## config.mk

```make
export PLATFORM = ihp-sg13g2
export DESIGN_NAME = wb_stage
export DESIGN_NICKNAME = d
export VERILOG_FILES = /design/src/rtl/riscv_pkg.sv /design/src/rtl/load_formatter.sv /design/src/rtl/wb_stage.sv
export SDC_FILE = /design/constraint.sdc
export NUM_CORES = 1
export LEC_CHECK = 0
export ABC_AREA = 1
export BUFFER_PORTS_ARGS = -buffer_cell sg13g2_buf_4
export CAP_MARGIN = 20
export CORE_AREA = 30 30 162 165
export DETAILED_ROUTE_END_ITERATION = 8
export DIE_AREA = 0 0 192 195
export PLACE_DENSITY = 0.76
export SLEW_MARGIN = 15
export SYNTH_ARGS = -nofsm -noshare
export SYNTH_HDL_FRONTEND = slang
export SYNTH_SLANG_ARGS = --single-unit
```

## constraint.sdc

```tcl
create_clock -name clk -period 5.6 [get_ports clk]
set_input_delay 1.12 -clock clk [delete_from_list [all_inputs] [get_ports clk]]
set_output_delay 1.12 -clock clk [all_outputs]
set_load 0.01 [all_outputs]
```

## src/rtl/riscv_pkg.sv

```systemverilog
// Shared RISC-V core definitions.
// Writeback select codes, load funct3 codes, writeback FSM states.
package riscv_pkg;

  localparam logic [1:0] WB_ALU  = 2'd0;
  localparam logic [1:0] WB_LOAD = 2'd1;
  localparam logic [1:0] WB_PC4  = 2'd2;

  localparam logic [2:0] F3_LB  = 3'b000;
  localparam logic [2:0] F3_LH  = 3'b001;
  localparam logic [2:0] F3_LW  = 3'b010;
  localparam logic [2:0] F3_LBU = 3'b100;
  localparam logic [2:0] F3_LHU = 3'b101;

  typedef enum logic [1:0] {
    S_IDLE,
    S_COMMIT,
    S_WAIT_LOAD
  } wb_state_t;

endpackage

```

## src/rtl/load_formatter.sv

```systemverilog
// Load data formatter.
// Picks the byte/halfword lane and applies sign or zero extension.
module load_formatter
  import riscv_pkg::*;
(
  input  logic [31:0] LoadData,
  input  logic [2:0]  Funct3,
  input  logic [1:0]  AddrLo,
  output logic [31:0] Result
);

  logic [7:0]  byte_sel;
  logic [15:0] half_sel;

  always_comb begin
    byte_sel = LoadData[7:0];
    case (AddrLo)
      2'd1:    byte_sel = LoadData[15:8];
      2'd2:    byte_sel = LoadData[23:16];
      2'd3:    byte_sel = LoadData[31:24];
      default: byte_sel = LoadData[7:0];
    endcase
  end

  // Halfword alignment is guaranteed upstream.
  assign half_sel = AddrLo[1] ? LoadData[31:16]
                              : LoadData[15:0];

  always_comb begin
    Result = LoadData;
    case (Funct3)
      F3_LB:   Result = {{24{byte_sel[7]}}, byte_sel};
      F3_LBU:  Result = {24'd0, byte_sel};
      F3_LH:   Result = {{16{half_sel[15]}}, half_sel};
      F3_LHU:  Result = {16'd0, half_sel};
      default: Result = LoadData;
    endcase
  end

endmodule

```

## src/rtl/wb_stage.sv

```systemverilog
// Writeback stage: commits one instruction per cycle to the
// register file, stalling on loads until memory responds.
module wb_stage
  import riscv_pkg::*;
#(
  parameter int CNT_W = 32
) (
  input  logic             clk,
  input  logic             rst,
  input  logic             InValid,
  output logic             InReady,
  input  logic             InRegWEn,
  input  logic [4:0]       InRd,
  input  logic [1:0]       InWbSel,
  input  logic [2:0]       InFunct3,
  input  logic [1:0]       InAddrLo,
  input  logic [31:0]      InAluResult,
  input  logic [31:0]      InPcPlus4,
  input  logic             LoadValid,
  input  logic [31:0]      LoadData,
  output logic             RegWEn,
  output logic [4:0]       WriteReg,
  output logic [31:0]      RegWriteData,
  output logic [CNT_W-1:0] RetireCount,
  output logic             Busy
);

  wb_state_t        state_q, state_d;
  logic [4:0]       pend_rd_q, pend_rd_d;
  logic             pend_wen_q, pend_wen_d;
  logic [2:0]       pend_f3_q, pend_f3_d;
  logic [1:0]       pend_lo_q, pend_lo_d;
  logic             wen_q, wen_d;
  logic [4:0]       wr_q, wr_d;
  logic [31:0]      data_q, data_d;
  logic [CNT_W-1:0] cnt_q, cnt_d;
  logic [31:0]      ld_fmt;
  logic             xfer;

  load_formatter u_fmt (
    .LoadData (LoadData),
    .Funct3   (pend_f3_q),
    .AddrLo   (pend_lo_q),
    .Result   (ld_fmt)
  );

  assign InReady = (state_q != S_WAIT_LOAD);
  assign xfer    = InValid && InReady;

  always_comb begin
    state_d    = state_q;
    pend_rd_d  = pend_rd_q;
    pend_wen_d = pend_wen_q;
    pend_f3_d  = pend_f3_q;
    pend_lo_d  = pend_lo_q;
    wen_d      = 1'b0;
    wr_d       = wr_q;
    data_d     = data_q;
    cnt_d      = cnt_q;
    case (state_q)
      S_WAIT_LOAD: begin
        if (LoadValid) begin
          state_d = S_COMMIT;
          wen_d   = pend_wen_q && (pend_rd_q != 5'd0);
          wr_d    = pend_rd_q;
          data_d  = ld_fmt;
          cnt_d   = cnt_q + CNT_W'(1);
        end
      end
      default: begin
        if (!xfer) begin
          state_d = S_IDLE;
        end else if (InWbSel == WB_LOAD) begin
          state_d    = S_WAIT_LOAD;
          pend_rd_d  = InRd;
          pend_wen_d = InRegWEn;
          pend_f3_d  = InFunct3;
          pend_lo_d  = InAddrLo;
        end else begin
          state_d = S_COMMIT;
          wen_d   = InRegWEn && (InRd != 5'd0);
          wr_d    = InRd;
          data_d  = (InWbSel == WB_PC4) ? InPcPlus4
                                        : InAluResult;
          cnt_d   = cnt_q + CNT_W'(1);
        end
      end
    endcase
  end

  always_ff @(posedge clk or negedge rst) begin
    if (!rst) begin
      state_q    <= S_IDLE;
      pend_rd_q  <= '0;
      pend_wen_q <= 1'b0;
      pend_f3_q  <= '0;
      pend_lo_q  <= '0;
      wen_q      <= 1'b0;
      wr_q       <= '0;
      data_q     <= '0;
      cnt_q      <= '0;
    end else begin
      state_q    <= state_d;
      pend_rd_q  <= pend_rd_d;
      pend_wen_q <= pend_wen_d;
      pend_f3_q  <= pend_f3_d;
      pend_lo_q  <= pend_lo_d;
      wen_q      <= wen_d;
      wr_q       <= wr_d;
      data_q     <= data_d;
      cnt_q      <= cnt_d;
    end
  end

  assign RegWEn       = wen_q;
  assign WriteReg     = wr_q;
  assign RegWriteData = data_q;
  assign RetireCount  = cnt_q;
  assign Busy         = (state_q != S_IDLE);

endmodule

```

## ihp-sg13g2_excerpts/config.mk

```make
# Excerpt of ihp-sg13g2/config.mk
# The design's config.mk overrides what is set with ?=.
export DONT_USE_CELLS += \
sg13g2_lgcp_1 \
sg13g2_sighold \
sg13g2_slgcp_1 \
sg13g2_dfrbp_2
export MIN_ROUTING_LAYER    ?= Metal2
export MAX_ROUTING_LAYER    ?= Metal5
```

## ihp-sg13g2_excerpts/tech.lef

```lef
# Excerpt of ihp-sg13g2/lef/sg13g2_tech.lef
LAYER Metal1
  TYPE ROUTING ;
  DIRECTION HORIZONTAL ;
  PITCH 0.42 ;
  WIDTH 0.16 ;
END Metal1
LAYER Metal2
  TYPE ROUTING ;
  DIRECTION VERTICAL ;
  PITCH 0.48 ;
  WIDTH 0.20 ;
END Metal2
LAYER Metal3
  TYPE ROUTING ;
  DIRECTION HORIZONTAL ;
  PITCH 0.42 ;
  WIDTH 0.20 ;
END Metal3
LAYER Metal4
  TYPE ROUTING ;
  DIRECTION VERTICAL ;
  PITCH 0.48 ;
  WIDTH 0.20 ;
END Metal4
LAYER Metal5
  TYPE ROUTING ;
  DIRECTION HORIZONTAL ;
  PITCH 0.42 ;
  WIDTH 0.20 ;
END Metal5
# Excerpt of ihp-sg13g2/lef/sg13g2_stdcell.lef
SITE CoreSite
  CLASS CORE ;
  SIZE 0.48 BY 3.78 ;
END CoreSite
```

## ihp-sg13g2_excerpts/setRC.tcl

```tcl
# Excerpt of ihp-sg13g2/setRC.tcl
# Resistance in kohm and capacitance in pF, per um of wire. Final timing uses extracted values instead.
set_layer_rc -layer Metal2 -resistance 2.53519E-03 -capacitance 1.69121E-04
set_layer_rc -layer Metal3 -resistance 1.54329E-03 -capacitance 1.82832E-04
set_layer_rc -layer Metal4 -resistance 6.31424E-04 -capacitance 1.66454E-04
set_layer_rc -layer Metal5 -resistance 6.84051E-04 -capacitance 8.57431E-05
set_wire_rc -signal -resistance 2.07259E-03 -capacitance 1.73072E-04
set_wire_rc -clock -resistance 2.48603E-03 -capacitance 1.44812E-04
```

## ihp-sg13g2_excerpts/cells.lib

```liberty
/* Parts of the Liberty data used for synthesis and timing (excerpt, values as in the source). It
   holds, for a selection of cell families, the type with the most instances after synthesis of the
   first run. Some cells of the worst setup path after layout of the first run are included. Some of
   that path's arcs have their delay table, in full. Everything else is left out. */
/* ihp-sg13g2/lib/sg13g2_stdcell_typ_1p20V_25C.lib */
library (sg13g2_stdcell_typ_1p20V_25C) {
  delay_model : table_lookup;
  capacitive_load_unit (1,pf);
  leakage_power_unit : "1pW";
  time_unit : "1ns";
  voltage_unit : "1V";
  nom_temperature : 25;
  nom_voltage : 1.2;
  operating_conditions (sg13g2_stdcell_typ_1p20V_25C) {
    process : 1;
    temperature : 25;
    voltage : 1.2;
  }
  lu_table_template (TIMING_DELAY_7x7ds1) {
    variable_1 : input_net_transition;
    variable_2 : total_output_net_capacitance;
  }
  cell (sg13g2_a21oi_1) {
    area : 9.072;
    pin (Y) {
      direction : "output";
      function : "!((A1*A2)+B1)";
      timing () {
        related_pin : "A1";
        timing_sense : negative_unate;
        timing_type : combinational;
        cell_rise (TIMING_DELAY_7x7ds1) {
          index_1 ("0.0186, 0.0966, 0.174, 0.3294, 0.6408, 1.263, 2.5074");
          index_2 ("0.001, 0.0234, 0.039, 0.0648, 0.108, 0.18, 0.3");
          values ( \
            "0.0469102, 0.178703, 0.268736, 0.417645, 0.666346, 1.08112, 1.77306", \
            "0.0726478, 0.211162, 0.301619, 0.450773, 0.700058, 1.11469, 1.80719", \
            "0.0867366, 0.238452, 0.33006, 0.479457, 0.728737, 1.14493, 1.8359", \
            "0.104241, 0.286579, 0.384197, 0.536899, 0.787412, 1.20277, 1.8944", \
            "0.123357, 0.362764, 0.476565, 0.644055, 0.90416, 1.32262, 2.015", \
            "0.142695, 0.469674, 0.613915, 0.814119, 1.10644, 1.5496, 2.25152", \
            "0.167298, 0.610371, 0.806202, 1.06678, 1.42268, 1.93598, 2.69387" \
          );
        }
      }
    }
    pin (A1) {
      direction : "input";
      capacitance : 0.00301392;
    }
    pin (A2) {
      direction : "input";
      capacitance : 0.00304949;
    }
    pin (B1) {
      direction : "input";
      capacitance : 0.00287829;
    }
  }
  cell (sg13g2_dfrbpq_1) {
    area : 48.9888;
    cell_leakage_power : 510.516;
    pin (Q) {
      direction : "output";
      function : "IQ";
    }
    pin (CLK) {
      direction : "input";
      capacitance : 0.00276968;
    }
    pin (D) {
      direction : "input";
      capacitance : 0.00141962;
    }
    pin (RESET_B) {
      direction : "input";
      capacitance : 0.00508666;
    }
    ff (IQ,IQN) {
      clear : "RESET_B'";
      clocked_on : "CLK";
      next_state : "D";
    }
  }
  cell (sg13g2_inv_1) {
    area : 5.4432;
    cell_leakage_power : 63.0032;
    pin (Y) {
      direction : "output";
      function : "!(A)";
    }
    pin (A) {
      direction : "input";
      capacitance : 0.00286745;
    }
  }
  cell (sg13g2_nand2_1) {
    area : 7.2576;
    cell_leakage_power : 81.2456;
    pin (Y) {
      direction : "output";
      function : "!(A*B)";
    }
    pin (A) {
      direction : "input";
      capacitance : 0.00288593;
    }
    pin (B) {
      direction : "input";
      capacitance : 0.00297812;
    }
  }
  cell (sg13g2_nand2_2) {
    area : 10.8864;
    pin (Y) {
      direction : "output";
      function : "!(A*B)";
      timing () {
        related_pin : "A";
        timing_sense : negative_unate;
        timing_type : combinational;
        cell_fall (TIMING_DELAY_7x7ds1) {
          index_1 ("0.0186, 0.0966, 0.174, 0.3294, 0.6408, 1.263, 2.5074");
          index_2 ("0.001, 0.0468, 0.078, 0.1296, 0.216, 0.36, 0.6");
          values ( \
            "0.027759, 0.128487, 0.194985, 0.3049, 0.488909, 0.795165, 1.30555", \
            "0.0486642, 0.169885, 0.237191, 0.347275, 0.531201, 0.837848, 1.34838", \
            "0.0604594, 0.205843, 0.277278, 0.388975, 0.572965, 0.879277, 1.39052", \
            "0.0763355, 0.262417, 0.345925, 0.467489, 0.655471, 0.962134, 1.4726", \
            "0.099341, 0.346731, 0.452737, 0.598365, 0.809961, 1.12933, 1.64114", \
            "0.131764, 0.467953, 0.607116, 0.796369, 1.05556, 1.42464, 1.97195", \
            "0.178595, 0.631576, 0.82412, 1.07624, 1.41814, 1.88283, 2.53313" \
          );
        }
      }
    }
    pin (A) {
      direction : "input";
      capacitance : 0.00559162;
    }
    pin (B) {
      direction : "input";
      capacitance : 0.00571313;
    }
  }
  cell (sg13g2_nor3_2) {
    area : 16.3296;
    pin (Y) {
      direction : "output";
      function : "!(A+B+C)";
      timing () {
        related_pin : "C";
        timing_sense : negative_unate;
        timing_type : combinational;
        cell_rise (TIMING_DELAY_7x7ds1) {
          index_1 ("0.0186, 0.0966, 0.174, 0.3294, 0.6408, 1.263, 2.5074");
          index_2 ("0.001, 0.0468, 0.078, 0.1296, 0.216, 0.36, 0.6");
          values ( \
            "0.0462979, 0.253526, 0.390759, 0.617562, 0.997037, 1.62928, 2.68308", \
            "0.0695274, 0.282839, 0.420789, 0.648393, 1.02916, 1.66096, 2.71514", \
            "0.0837911, 0.313448, 0.451341, 0.678827, 1.05892, 1.69223, 2.74592", \
            "0.103388, 0.372808, 0.514885, 0.74282, 1.1224, 1.75539, 2.80949", \
            "0.131708, 0.469908, 0.631673, 0.872589, 1.25616, 1.88833, 2.94145", \
            "0.171893, 0.606864, 0.806901, 1.08925, 1.50625, 2.1514, 3.20189", \
            "0.229713, 0.794729, 1.05377, 1.40776, 1.91268, 2.63493, 3.73142" \
          );
        }
      }
    }
    pin (A) {
      direction : "input";
      capacitance : 0.00575969;
    }
    pin (B) {
      direction : "input";
      capacitance : 0.0057518;
    }
    pin (C) {
      direction : "input";
      capacitance : 0.00557185;
    }
  }
}
```

**The excerpt's cells in the synthesized netlist of the first run**

Cells by type:

| library cell | number | area of all instances (um^2) |
|---|---|---|
| inv_1 | 95 | 517.1 |
| dfrbpq_1 | 83 | 4066.1 |
| nand2_1 | 78 | 566.1 |
| a21oi_1 | 67 | 607.8 |
| nor3_2 | 3 | 49.0 |
| nand2_2 | 2 | 21.8 |
| types not in the excerpt (21) | 270 | 2627.2 |
| total | 598 | 8455.0 |

**Slew, load and delay along the final worst setup path of the first run**

With extracted wires. A load is pins plus wire; the timer also models wire resistance, so a delay can differ from the table's value at that load.

- Path kind: input to register
- Arrival at the input port: 1.1200 ns

Arc by arc:

| library cell | timing arc | transitions | input wire delay (ns) | slew at the input (ns) | fanout | load capacitance (pF) | cell delay (ns) |
|---|---|---|---|---|---|---|---|
| buf_4 | A to X | rise to rise | 0.0001 | 0.0002 | 1 | 0.0041 | 0.0636 |
| inv_1 | A to Y | rise to fall | 0.0000 | 0.0213 | 2 | 0.0110 | 0.0443 |
| nand2_1 | A to Y | fall to rise | 0.0001 | 0.0392 | 3 | 0.0138 | 0.0680 |
| nand3_1 | B to Y | rise to fall | 0.0002 | 0.0671 | 1 | 0.0057 | 0.0988 |
| nand2_1 | A to Y | fall to rise | 0.0001 | 0.0784 | 2 | 0.0120 | 0.0783 |
| nand3_1 | A to Y | rise to fall | 0.0002 | 0.0666 | 4 | 0.0213 | 0.1895 |
| nor3_2 | C to Y | fall to rise | 0.0002 | 0.2000 | 5 | 0.0239 | 0.2050 |
| nand3_1 | A to Y | rise to fall | 0.0002 | 0.1967 | 3 | 0.0222 | 0.2514 |
| nor3_2 | C to Y | fall to rise | 0.0003 | 0.2263 | 4 | 0.0220 | 0.2014 |
| nand3_1 | A to Y | rise to fall | 0.0004 | 0.1896 | 3 | 0.0160 | 0.2020 |
| inv_1 | A to Y | fall to rise | 0.0002 | 0.1739 | 2 | 0.0126 | 0.1070 |
| nand2_2 | A to Y | rise to fall | 0.0002 | 0.0866 | 2 | 0.0164 | 0.0858 |
| nor2_2 | B to Y | fall to rise | 0.0002 | 0.0685 | 3 | 0.0179 | 0.1020 |
| nand2b_2 | B to Y | rise to fall | 0.0002 | 0.0947 | 2 | 0.0084 | 0.0677 |
| a21oi_1 | A1 to Y | fall to rise | 0.0001 | 0.0494 | 1 | 0.0029 | 0.0682 |

- Data arrival time: 2.9554 ns
- Data required time: 5.8138 ns
- Slack: 2.8584 ns

==> out/qor.yml, run 1 <==
route:
  wl_per_cell_um: 28.63
  num_vias: 4931
  firstDrtPassIters: 4
  wirelength_um: 23970
  detail-route-antenna-nets: 0
  drt_iter0_markers: 319
  drc: 0
  via_per_inst: 5.891
final_layout:
  diodes: 0
  syn2layout_area_growth_pct: 38.80
  fillCellCount: 897
  final_cells: 837
  drive_above_1_share: 0.2509
  nets: 939
floorplan:
  coreArea_um2: 17400
  die_area_um2: 37440
  io_pins: 185
  n_tap_cell: 0
  die_w_um: 192
  rows: 35
  start_util: 0.4859
  die_y_um: 195
cts:
  worstSkewPairLatency_ns: 0.34
  cts_buffers: 17
  clk_pin_slew_worst_paths_ns: 0.04
  cts.path.max_buffers: 2
  postCtsSetupBuffers: 0
  cts_tree: "built"
  htreeDepth: 4
  cts_resized: 0
  hold_buffers: 0
  cts_root_buf: "buf_4"
  clkSinkCount: 83
flow_run:
  cap_violations: 0
sta:
  drv_fanout: 1
  fin_crit_sh: 0.4896
  hold_viol: 0
  tns_ns: 0
  drv_slew: 0
  setup_viol: 0
  fin_crit_ns: 2.742
  slew_headroom: 0.8507
  fin_skew_ns: 0.004117
  worstMarginPinSlew_ns: 0.3744
  rsz0062_at_grt: "false"
  clock.fmax_mhz: 364.7
global_route:
  antenna_found_initial: 0
  overflow: 0
  grt_pass1_wl_um: 35080
  grt_use_total: 0.08416
  first_global_vias: 4804
  grt_max_degree: 17
critical_path:
  r2r_end: "RetireCount[25]"
  cp.arrival_ns: 2.96
  criticalPathCategory: "input pin to flip-flop"
  crit_required_ns: 5.81
  critPathCaptureType: "flip-flop"
  critPathMaxFanout: 5
  worst-r2r-setup-slack_ns: 3.22
  reg2regPathDepth: 16
  reg2reg_from: "state_q[0]"
  startpoint_type: "input pin"
outcome:
  status: "finished with violations"
  violations: "max-fanout violations"
synthesis:
  yosys.cell_types.count: 27
  synth-warning-count: 1
  synthCells: 598
  yosys_register_bits: 83
  synth_area_um2: 8455
  synth_nets: 711
  avgSynthCellArea_um2: 14.14
  yosysSeqAreaShare: 0.4809
power:
  irDropWorstVdd_v: 0.001715
  leakage_nw: 435.0
  swShare: 0.2261
  p_sw_mw: 0.3892
  seqPwrFrac: 0.560
  power_density_nw_per_um2: 146.6
  p_clk_frac: 0.225
  p_int_mw: 1.331
  power.share.combinational: 0.215
  power_mw: 1.721
hold_path:
  hp-class: "flip-flop to flip-flop"
  min_from: "RetireCount[31]"
  min_to: "RetireCount[31]"
  hold-path-cell-count: 1
placement:
  gp_congestion: 0.5665
  hpwl_um: 20380
  port_buffers: 184
  place_inst: 807
flip-flops by register name, indices dropped and copies added, names as in the netlist:
name / count
RetireCount: 32
RegWriteData: 32
pend_f3_q: 3
pend_lo_q: 2
pend_rd_q: 5
state_q: 2
WriteReg: 5
RegWEn: 1
pend_wen_q: 1
Yosys cell counts:
| cell | n | share of area |
|---|---|---|
| buf_2 | 1 | 0.0011 |
| and2_1 | 1 | 0.0011 |
| a21oi_1 | 67 | 0.072 |
| o21ai_1 | 71 | 0.076 |
| mux2_1 | 9 | 0.019 |
| nand2b_2 | 1 | 0.0017 |
| nor4_1 | 2 | 0.0026 |
| nor2_2 | 1 | 0.0013 |
| nand2b_1 | 8 | 0.0086 |
| and4_1 | 2 | 0.0034 |
| inv_1 | 95 | 0.061 |
| buf_1 | 29 | 0.025 |
| nor2b_1 | 10 | 0.011 |
| nor3_1 | 6 | 0.0064 |
| dfrbpq_1 | 83 | 0.48 |
| nand2_2 | 2 | 0.0026 |
| nand2_1 | 78 | 0.067 |
| a22oi_1 | 2 | 0.0026 |
| nor2_1 | 25 | 0.021 |
| xor2_1 | 9 | 0.015 |
| nand4_1 | 13 | 0.017 |
| nor3_2 | 3 | 0.0058 |
| nand3_1 | 63 | 0.068 |
| inv_2 | 2 | 0.0017 |
| xnor2_1 | 12 | 0.021 |
| buf_8 | 2 | 0.0056 |
| a221oi_1 | 1 | 0.0017 |
worst max path at each step:
stage                from         endpoint  slack, ns  cells past startpoint
6_report       InWbSel[1]  RetireCount[25]       2.86                     15
2_1_floorplan  InWbSel[1]  RetireCount[29]       2.96                     14
3_5_place_dp   InWbSel[1]  RetireCount[29]       2.64                     14
4_1_cts        InWbSel[1]  RetireCount[25]       2.89                     15
3_3_place_gp   InWbSel[1]  RetireCount[29]       2.73                     14
5_1_grt        InWbSel[1]  RetireCount[24]       2.68                     15
cell families after synthesis:
family	Yosys count	share of synthesized area
AND/OR/NAND/NOR	215	0.2170
XOR/XNOR	21	0.03605
buffers and inverters	129	0.09442
AO/OA/AOI/OAI	141	0.1524
flip-flops	83	0.4809
multiplexers	9	0.01931
layer usage:
metal	global-route usage	up-vias	routed length (um)
Metal4	0.0002323	0	800
Metal3	0.1233	147	9944
Metal5	0	-	0
Metal2	0.2230	2292	13220
Metal1	-	2492	-
through the flow:
step | hold slack (ns) | setup WS, ns | cell area (um2) | util
after floorplan | 0.2733 | 2.959 | 8455 | -
after global placement | 0.2682 | 2.727 | 11270 | 0.6479
after detailed placement | 0.2813 | 2.637 | 11270 | 0.6479
after CTS | 0.2917 | 2.892 | 11740 | 0.6745
after global routing | 0.3142 | 2.676 | 11740 | 0.6745
final | 0.2853 | 2.858 | 11740 | 0.6745
final cells by class:
type	instances	area, um2	area share
clock buffer	17	391.9	0.03340
multi-input combinational	386	3591	0.3060
timing repair buffer	241	3084	0.2628
clock inverter	13	70.76	0.006030
sequential	83	4066	0.3465
inverter	97	531.6	0.04530
worst max-delay path: stages:
cell	delay [ns]
buf_4	0.06
inv_1	0.04
nand2_1	0.07
nand3_1	0.10
nand2_1	0.08
nand3_1	0.19
nor3_2	0.20
nand3_1	0.25
nor3_2	0.20
nand3_1	0.20
inv_1	0.11
nand2_2	0.09
nor2_2	0.10
nand2b_2	0.07
a21oi_1	0.07
placed cells by master, fill, tap and decap left out:
cell | synthesis | routed
mux2_1 | 9 | 9
nor3_1 | 6 | 6
dfrbpq_1 | 83 | 83
nor2b_1 | 10 | 10
inv_2 | 2 | 2
nor4_1 | 2 | 2
o21ai_1 | 71 | 71
nand2b_2 | 1 | 1
xnor2_1 | 12 | 12
xor2_1 | 9 | 9
a21oi_1 | 67 | 67
a221oi_1 | 1 | 1
nand2_2 | 2 | 2
buf_1 | 29 | 57
nor2_1 | 25 | 25
nor3_2 | 3 | 3
nand3_1 | 63 | 63
nand2_1 | 78 | 78
buf_4 | 0 | 185
a22oi_1 | 2 | 2
buf_8 | 2 | 16
inv_1 | 95 | 108
nand4_1 | 13 | 13
nand2b_1 | 8 | 8
nor2_2 | 1 | 1
and2_1 | 1 | 1
and4_1 | 2 | 2
power groups by stage:
stage | clock, mW | sequential (mW) | combinational (mW)
2_1_floorplan | 0 | 0.977 | 0.148
3_3_place_gp | 0 | 0.969 | 0.364
3_5_place_dp | 0 | 0.972 | 0.371
4_1_cts | 0.393 | 0.964 | 0.375
5_1_grt | 0.418 | 0.971 | 0.406
6_report | 0.387 | 0.964 | 0.370
(Power assumes the default switching activity.)
==> inputs of run 2 (changes only) <==
==> constraint.sdc (replaced) <==
create_clock -name clk -period 2.8 [get_ports clk]
set_input_delay 0.56 -clock clk [delete_from_list [all_inputs] [get_ports clk]]
set_output_delay 0.56 -clock clk [all_outputs]
set_load 0.01 [all_outputs]
==> run 2 against run 1 <==
The run still ends with max-fanout violations unresolved. Non-clock buffer count grew 1. Utilization is essentially flat. Cell count grew 0.12%. First-iteration DRC count shrank 17%. Die area is the same. Sequential power grew 100%. Setup slack lost 2.2 ns. Clock skew grew 0.0015 ns. Largest power group unchanged.
==> out/qor.yml, run 2 (same netlist as run 1, synthesis figures left out) <==
power:
  irDropWorstVdd_v: 0.005498  # was 0.001715 V
  power_density_nw_per_um2: 294.0  # was 146.6 nW/um2
  swShare: 0.2289  # was 0.2261
  power.share.combinational: 0.213  # was 0.215
  p_int_mw: 2.662  # was 1.331 mW
  p_clk_frac: 0.228  # was 0.225
  seqPwrFrac: 0.560  # about the same
  leakage_nw: 434.7  # was 435.0 nW
  p_sw_mw: 0.7903  # was 0.3892 mW
final_layout:
  fillCellCount: 899  # was 897
  diodes: 0  # unchanged
  syn2layout_area_growth_pct: 38.88  # was 38.80%
  nets: 940  # was 939
  drive_above_1_share: 0.2506  # was 0.2509
  final_cells: 838  # was 837
  final_common_cell: "buf_4"  # unchanged
  final_cell_mix: "185 x buf_4, 108 x inv_1, 83 x dfrbpq_1"  # unchanged
outcome:
  violations: "max-fanout violations"  # unchanged
  status: "finished with violations"  # unchanged
route:
  firstDrtPassIters: 5  # was 4
  num_vias: 4846  # was 4931
  detail-route-antenna-nets: 0  # unchanged
  wl_per_cell_um: 28.59  # was 28.63 um
  wirelength_um: 23960  # was 23970 um
  via_per_inst: 5.783  # was 5.891
  drt_iter0_markers: 265  # was 319
  drc: 0  # unchanged
cts:
  cts_buffers: 17  # unchanged
  cts_root_buf: "buf_4"  # unchanged
  clk_pin_slew_worst_paths_ns: 0.04  # about the same
  clkSinkCount: 83  # unchanged
  cts_resized: 0  # unchanged
  cts_tree: "built"  # unchanged
  htreeDepth: 4  # unchanged
  worstSkewPairLatency_ns: 0.33  # was 0.34 ns
  cts.path.max_buffers: 2  # unchanged
  postCtsSetupBuffers: 0  # unchanged
  hold_buffers: 0  # unchanged
placement:
  gp_congestion: 0.5671  # was 0.5665
  dp_slack_ns: 0.4102  # was 2.637 ns
  place_inst: 808  # was 807
  port_buffers: 184  # unchanged
  hpwl_um: 20520  # was 20380 um
critical_path:
  reg2regPathDepth: 16  # unchanged
  critPathCaptureType: "flip-flop"  # unchanged
  worst-r2r-setup-slack_ns: 0.63  # was 3.22 ns
  critPathMaxFanout: 7  # was 5
  reg2reg_from: "state_q[0]"  # unchanged
  crit_required_ns: 3.01  # was 5.81 ns
  r2r_end: "RetireCount[24]"  # was RetireCount[25]
  criticalPathCategory: "flip-flop to flip-flop"  # was input pin to flip-flop
  cp.arrival_ns: 2.38  # was 2.96 ns
  startpoint_type: "flip-flop"  # was input pin
global_route:
  first_global_vias: 4862  # was 4804
  overflow: 0  # unchanged
  grt_pass1_wl_um: 35320  # was 35080 um
  grt_max_degree: 17  # unchanged
  antenna_found_initial: 0  # unchanged
  grt_use_total: 0.08493  # was 0.08416
sta:
  tns_ns: 0  # unchanged
  worstMarginPinSlew_ns: 0.2806  # was 0.3744 ns
  hold_viol: 0  # unchanged
  setup_viol: 0  # unchanged
  drv_slew: 0  # unchanged
  fin_crit_sh: 0.7747
  slew_headroom: 0.8881  # was 0.8507
  clock.fmax_mhz: 461.0
  drv_fanout: 1  # unchanged
  fin_skew_ns: 0.005627  # was 0.004117 ns
  fin_ws_ns: 0.6309  # was 2.858 ns
  fin_crit_ns: 2.169
  rsz0062_at_grt: "false"  # unchanged
floorplan:
  die_y_um: 195  # unchanged
  start_util: 0.4859  # unchanged
  rows: 35  # unchanged
  die_w_um: 192  # unchanged
  die_area_um2: 37440  # unchanged
  io_pins: 185  # unchanged
  n_tap_cell: 0  # unchanged
  coreArea_um2: 17400  # unchanged
flow_run:
  cap_violations: 0  # unchanged
hold_path:
  hp-class: "flip-flop to flip-flop"  # unchanged
  min_from: "RetireCount[31]"  # unchanged
  hold-path-cell-count: 1  # unchanged
  min_to: "RetireCount[31]"  # unchanged
==> run 2: per-layer routing <==
metal	track usage	wire (um)	vias to the layer above
Metal3	0.1258	9893	171
Metal5	0	0	-
Metal2	0.2192	13050	2182
Metal4	0.004413	1020	0
Metal1	-	-	2493
==> run 2: metrics by stage <==
step | util | power, mW | hold slack (ns) | cell area [um2]
6_report | 0.6749 | 3.452 | 0.2853 | 11740
5_1_grt | 0.6749 | 3.604 | 0.3028 | 11740
4_1_cts | 0.6749 | 3.474 | 0.2889 | 11740
3_5_place_dp | 0.6483 | 2.685 | 0.2799 | 11280
3_3_place_gp | 0.6483 | 2.666 | 0.2700 | 11280
2_1_floorplan | - | 2.251 | 0.2733 | 8455
==> run 2: power by group through the flow <==
stage	Sequential, mW	Clock [mW]	Combinational (mW)
5_1_grt	1.95	0.850	0.807
4_1_cts	1.93	0.800	0.742
3_5_place_dp	1.95	0	0.738
3_3_place_gp	1.94	0	0.726
2_1_floorplan	1.95	0	0.296
6_report	1.93	0.787	0.734
==> run 2: layout make-up <==
cell class                 count  area [um2]  area share
inverter                      97       531.6     0.04527
clock inverter                13       70.76    0.006026
clock buffer                  17       391.9     0.03337
timing repair buffer         242        3092      0.2633
multi-input combinational    386        3591      0.3058
sequential                    83        4066      0.3463
==> run 2: critical path, cell delays in order, from the launching register on <==
cell and delay (ns):
dfrbpq_1 0.18, inv_2 0.04, nand2_2 0.09, buf_1 0.18, inv_2 0.05, nand2_1 0.05
nand2_1 0.07, nand3_1 0.19, nor3_2 0.20, nand3_1 0.22, nor3_2 0.18, nand3_1 0.19
inv_1 0.09, nand2_2 0.07, nor2_2 0.10, a21oi_1 0.08, nor2b_1 0.07
==> run 2: how the worst max path moves through the flow <==
stage	slack, ns	startpoint	endpoint	cells after the start
finish	0.63	state_q[0]	RetireCount[24]	16
global route	0.37	state_q[0]	RetireCount[29]	15
CTS	0.63	state_q[0]	RetireCount[24]	16
detailed placement	0.41	InWbSel[1]	RetireCount[24]	15
global placement	0.49	InWbSel[1]	RetireCount[29]	14
floorplan	0.72	InWbSel[1]	RetireCount[29]	14
==> inputs of run 3 (changes only) <==
--- a/config.mk
+++ b/config.mk
@@ -5,7 +5,7 @@
 export SDC_FILE = /design/constraint.sdc
 export NUM_CORES = 1
 export LEC_CHECK = 0
-export ABC_AREA = 1
+export ABC_AREA = 0
 export BUFFER_PORTS_ARGS = -buffer_cell sg13g2_buf_4
 export CAP_MARGIN = 20
 export CORE_AREA = 30 30 162 165
==> constraint.sdc (replaced) <==
create_clock -name clk -period 2.16 [get_ports clk]
set_input_delay 0.432 -clock clk [delete_from_list [all_inputs] [get_ports clk]]
set_output_delay 0.432 -clock clk [all_outputs]
set_load 0.01 [all_outputs]
==> run 3 against run 2 <==
The flow still finishes with violations (max-fanout violations). Setup slack worse by 0.11 ns. First-iteration DRC count is 39% higher. Wire length up 2.2%. Sequential share of layout area is 0.070 points higher. Clock power rose by 26%. Highest routed layer unchanged.
==> out/qor.yml, run 3 <==
synthesis:
  synthCells: 487  # was 598
  avgSynthCellArea_um2: 17.44  # was 14.14 um2
  post-synth-top-count-cell: "dfrbpq_1"  # was inv_1
  synth_top_cell_by_area: "dfrbpq_1"  # unchanged
  yosys_register_bits: 83  # unchanged
  synth-warning-count: 1  # unchanged
  synth_nets: 600  # was 711
  synth.area.top_cells: "dfrbpq_1 48%, mux2_1 12%, nor2_1 5.9%, a221oi_1 4.3%, xnor2_1 4.1%"  # was dfrbpq_1 48%, o21ai_1 7.6%, a21oi_1 7.2%, nand3_1 6.8%, nand2_1 6.7%
  synth_ff_type: "dfrbpq_1"  # unchanged
  synthTopCellsByCount: "83 x dfrbpq_1, 69 x nor2_1, 54 x mux2_1"  # was 95 x inv_1, 83 x dfrbpq_1, 78 x nand2_1
  yosysSeqAreaShare: 0.4787  # was 0.4809
  yosys.cell_types.count: 30  # was 27
  synth_area_um2: 8495  # was 8455 um2
  synth_top_area_share: 0.4787  # was 0.4809
floorplan:
  n_tap_cell: 0  # unchanged
  die_w_um: 192  # unchanged
  rows: 35  # unchanged
  die_area_um2: 37440  # unchanged
  start_util: 0.4882  # was 0.4859
  io_pins: 185  # unchanged
  coreArea_um2: 17400  # unchanged
  die_y_um: 195  # unchanged
final_layout:
  diodes: 0  # unchanged
  final_common_cell: "buf_4"  # unchanged
  drive_above_1_share: 0.2918  # was 0.2506
  fin_util: 0.6735  # was 0.6749
  final_cells: 723  # was 838
  final_cell_mix: "185 x buf_4, 83 x dfrbpq_1, 69 x nor2_1"  # was 185 x buf_4, 108 x inv_1, 83 x dfrbpq_1
  nets: 825  # was 940
  fillCellCount: 813  # was 899
  syn2layout_area_growth_pct: 37.95  # was 38.88%
cts:
  cts_buffers: 17  # unchanged
  clk_pin_slew_worst_paths_ns: 0.04  # about the same
  worstSkewPairLatency_ns: 0.33  # about the same
  cts.path.max_buffers: 2  # unchanged
  cts_tree: "built"  # unchanged
  hold_buffers: 0  # unchanged
  postCtsSetupBuffers: 0  # unchanged
  cts_resized: 0  # unchanged
  cts_root_buf: "buf_4"  # unchanged
  clkSinkCount: 83  # unchanged
  htreeDepth: 4  # unchanged
route:
  num_vias: 4496  # was 4846
  wl_metal2_um: 13370  # was 13050 um
  drt_iter0_markers: 368  # was 265
  via_per_inst: 6.219  # was 5.783
  routed.top_layer: "Metal4"  # unchanged
  firstDrtPassIters: 4  # was 5
  metal3_length_um: 10350  # was 9893 um
  drc: 0  # unchanged
  wl_per_cell_um: 33.88  # was 28.59 um
  detail-route-antenna-nets: 0  # unchanged
  wirelength_um: 24490  # was 23960 um
  wl_metal4_um: 780  # was 1020 um
sta:
  rsz0062_at_grt: "false"  # unchanged
  fin_skew_ns: 0.006072  # was 0.005627 ns
  fin_ws_ns: 0.5186  # was 0.6309 ns
  setup_viol: 0  # unchanged
  fin_crit_ns: 1.641  # was 2.169 ns
  hold-worst-slack_ns: 0.2666  # was 0.2853 ns
  slew_headroom: 0.7924  # was 0.8881
  hold_viol: 0  # unchanged
  drv_slew: 0  # unchanged
  tns_ns: 0  # unchanged
  clock.fmax_mhz: 609.2  # was 461.0 MHz
  drv_fanout: 1  # unchanged
  worstMarginPinSlew_ns: 0.5205  # was 0.2806 ns
  fin_crit_sh: 0.7599  # was 0.7747
global_route:
  overflow: 0  # unchanged
  first_global_vias: 4733  # was 4862
  antenna_found_initial: 0  # unchanged
  grt_pass1_wl_um: 36180  # was 35320 um
  grt_max_degree: 17  # unchanged
  grt_use_total: 0.08755  # was 0.08493
critical_path:
  startpoint_type: "flip-flop"  # unchanged
  critPathCaptureType: "flip-flop"  # unchanged
  critPathMaxFanout: 8  # was 7
  reg2regPathDepth: 8  # was 16
  crit_required_ns: 2.35  # was 3.01 ns
  criticalPathCategory: "flip-flop to flip-flop"  # unchanged
  worst-r2r-setup-slack_ns: 0.52  # was 0.63 ns
  cp.arrival_ns: 1.83  # was 2.38 ns
  reg2reg_from: "state_q[1]"  # was state_q[0]
  r2r_end: "RegWriteData[21]"  # was RetireCount[24]
hold_path:
  hp-class: "input pin to flip-flop"  # was flip-flop to flip-flop
  hold-path-cell-count: 3  # was 1
  min_from: "InRegWEn"  # was RetireCount[31]
  min_to: "RegWEn"  # was RetireCount[31]
flow_run:
  cap_violations: 0  # unchanged
placement:
  gp_congestion: 0.5882  # was 0.5671
  hpwl_um: 20840  # was 20520 um
  dp_slack_ns: 0.3677  # was 0.4102 ns
  place_inst: 693  # was 808
  port_buffers: 184  # unchanged
power:
  power_density_nw_per_um2: 384.4  # was 294.0 nW/um2
  leakage_nw: 455.5  # was 434.7 nW
  irDropWorstVdd_v: 0.003425  # was 0.005498 V
outcome:
  violations: "max-fanout violations"  # unchanged
  status: "finished with violations"  # unchanged
[run 3: changes by cell type after synthesis, sizes merged, moves of 7 or more]
cell	delta
o21ai	-56
mux2	+45
a21o	+13
nor2	+43
nand2	-38
and2	+7
inv	-89
a221oi	+24
xnor2	+12
nand3	-44
a22oi	+12
a21oi	-42
[run 3: layout make-up]
| cell class | count | area (um2) | share of cell area |
|---|---|---|---|
| multi-input combinational | 362 | 4033 | 0.3442 |
| clock buffer | 17 | 391.9 | 0.03344 |
| sequential | 83 | 4066 | 0.3470 |
| inverter | 8 | 56.25 | 0.004800 |
| clock inverter | 13 | 70.76 | 0.006038 |
| timing repair buffer | 240 | 3101 | 0.2646 |
[run 3: worst max path at each step]
stage               startpoint                to  depth (start not counted)
finish              state_q[1]  RegWriteData[21]                          8
detailed placement  InWbSel[1]  RegWriteData[21]                          9
global placement    InWbSel[1]  RegWriteData[14]                          8
global route        state_q[1]  RegWriteData[20]                          8
floorplan              InValid   RetireCount[25]                          6
CTS                 state_q[1]  RegWriteData[21]                          8
[run 3: worst max-delay path: stages (launching register included)]
cell and delay [ns]:
dfrbpq_1 0.18, nor2b_2 0.26, nand2_1 0.20, nand2_1 0.21
buf_8 0.13, buf_1 0.17, buf_1 0.20, nor2_1 0.06
a221oi_1 0.09
[run 3: cells by family after synthesis]
group,synth area share
compound gates,0.1240
simple gates,0.1807
xor+xnor,0.05468
flops,0.4787
buf+inv,0.04656
mux,0.1153
[run 3: routing by layer]
layer / GRT usage / vias to the layer above
Metal2: 0.2290 / 2122
Metal3: 0.1308 / 120
Metal4: 0 / 0
Metal1: - / 2254
Metal5: 0 / -
[run 3: through the flow]
step                instance area [um2]  power, mW
global route                      11720      4.693
finish                            11720      4.505
floorplan                          8495      2.971
global placement                  11250      3.510
detailed placement                11260      3.539
CTS                               11720      4.539
[run 3: power by group]
part	switching [mW]	total, mW	internal, mW
sequential	0.136	2.52	2.39
clock	0.418	0.995	0.576
combinational	0.448	0.987	0.539
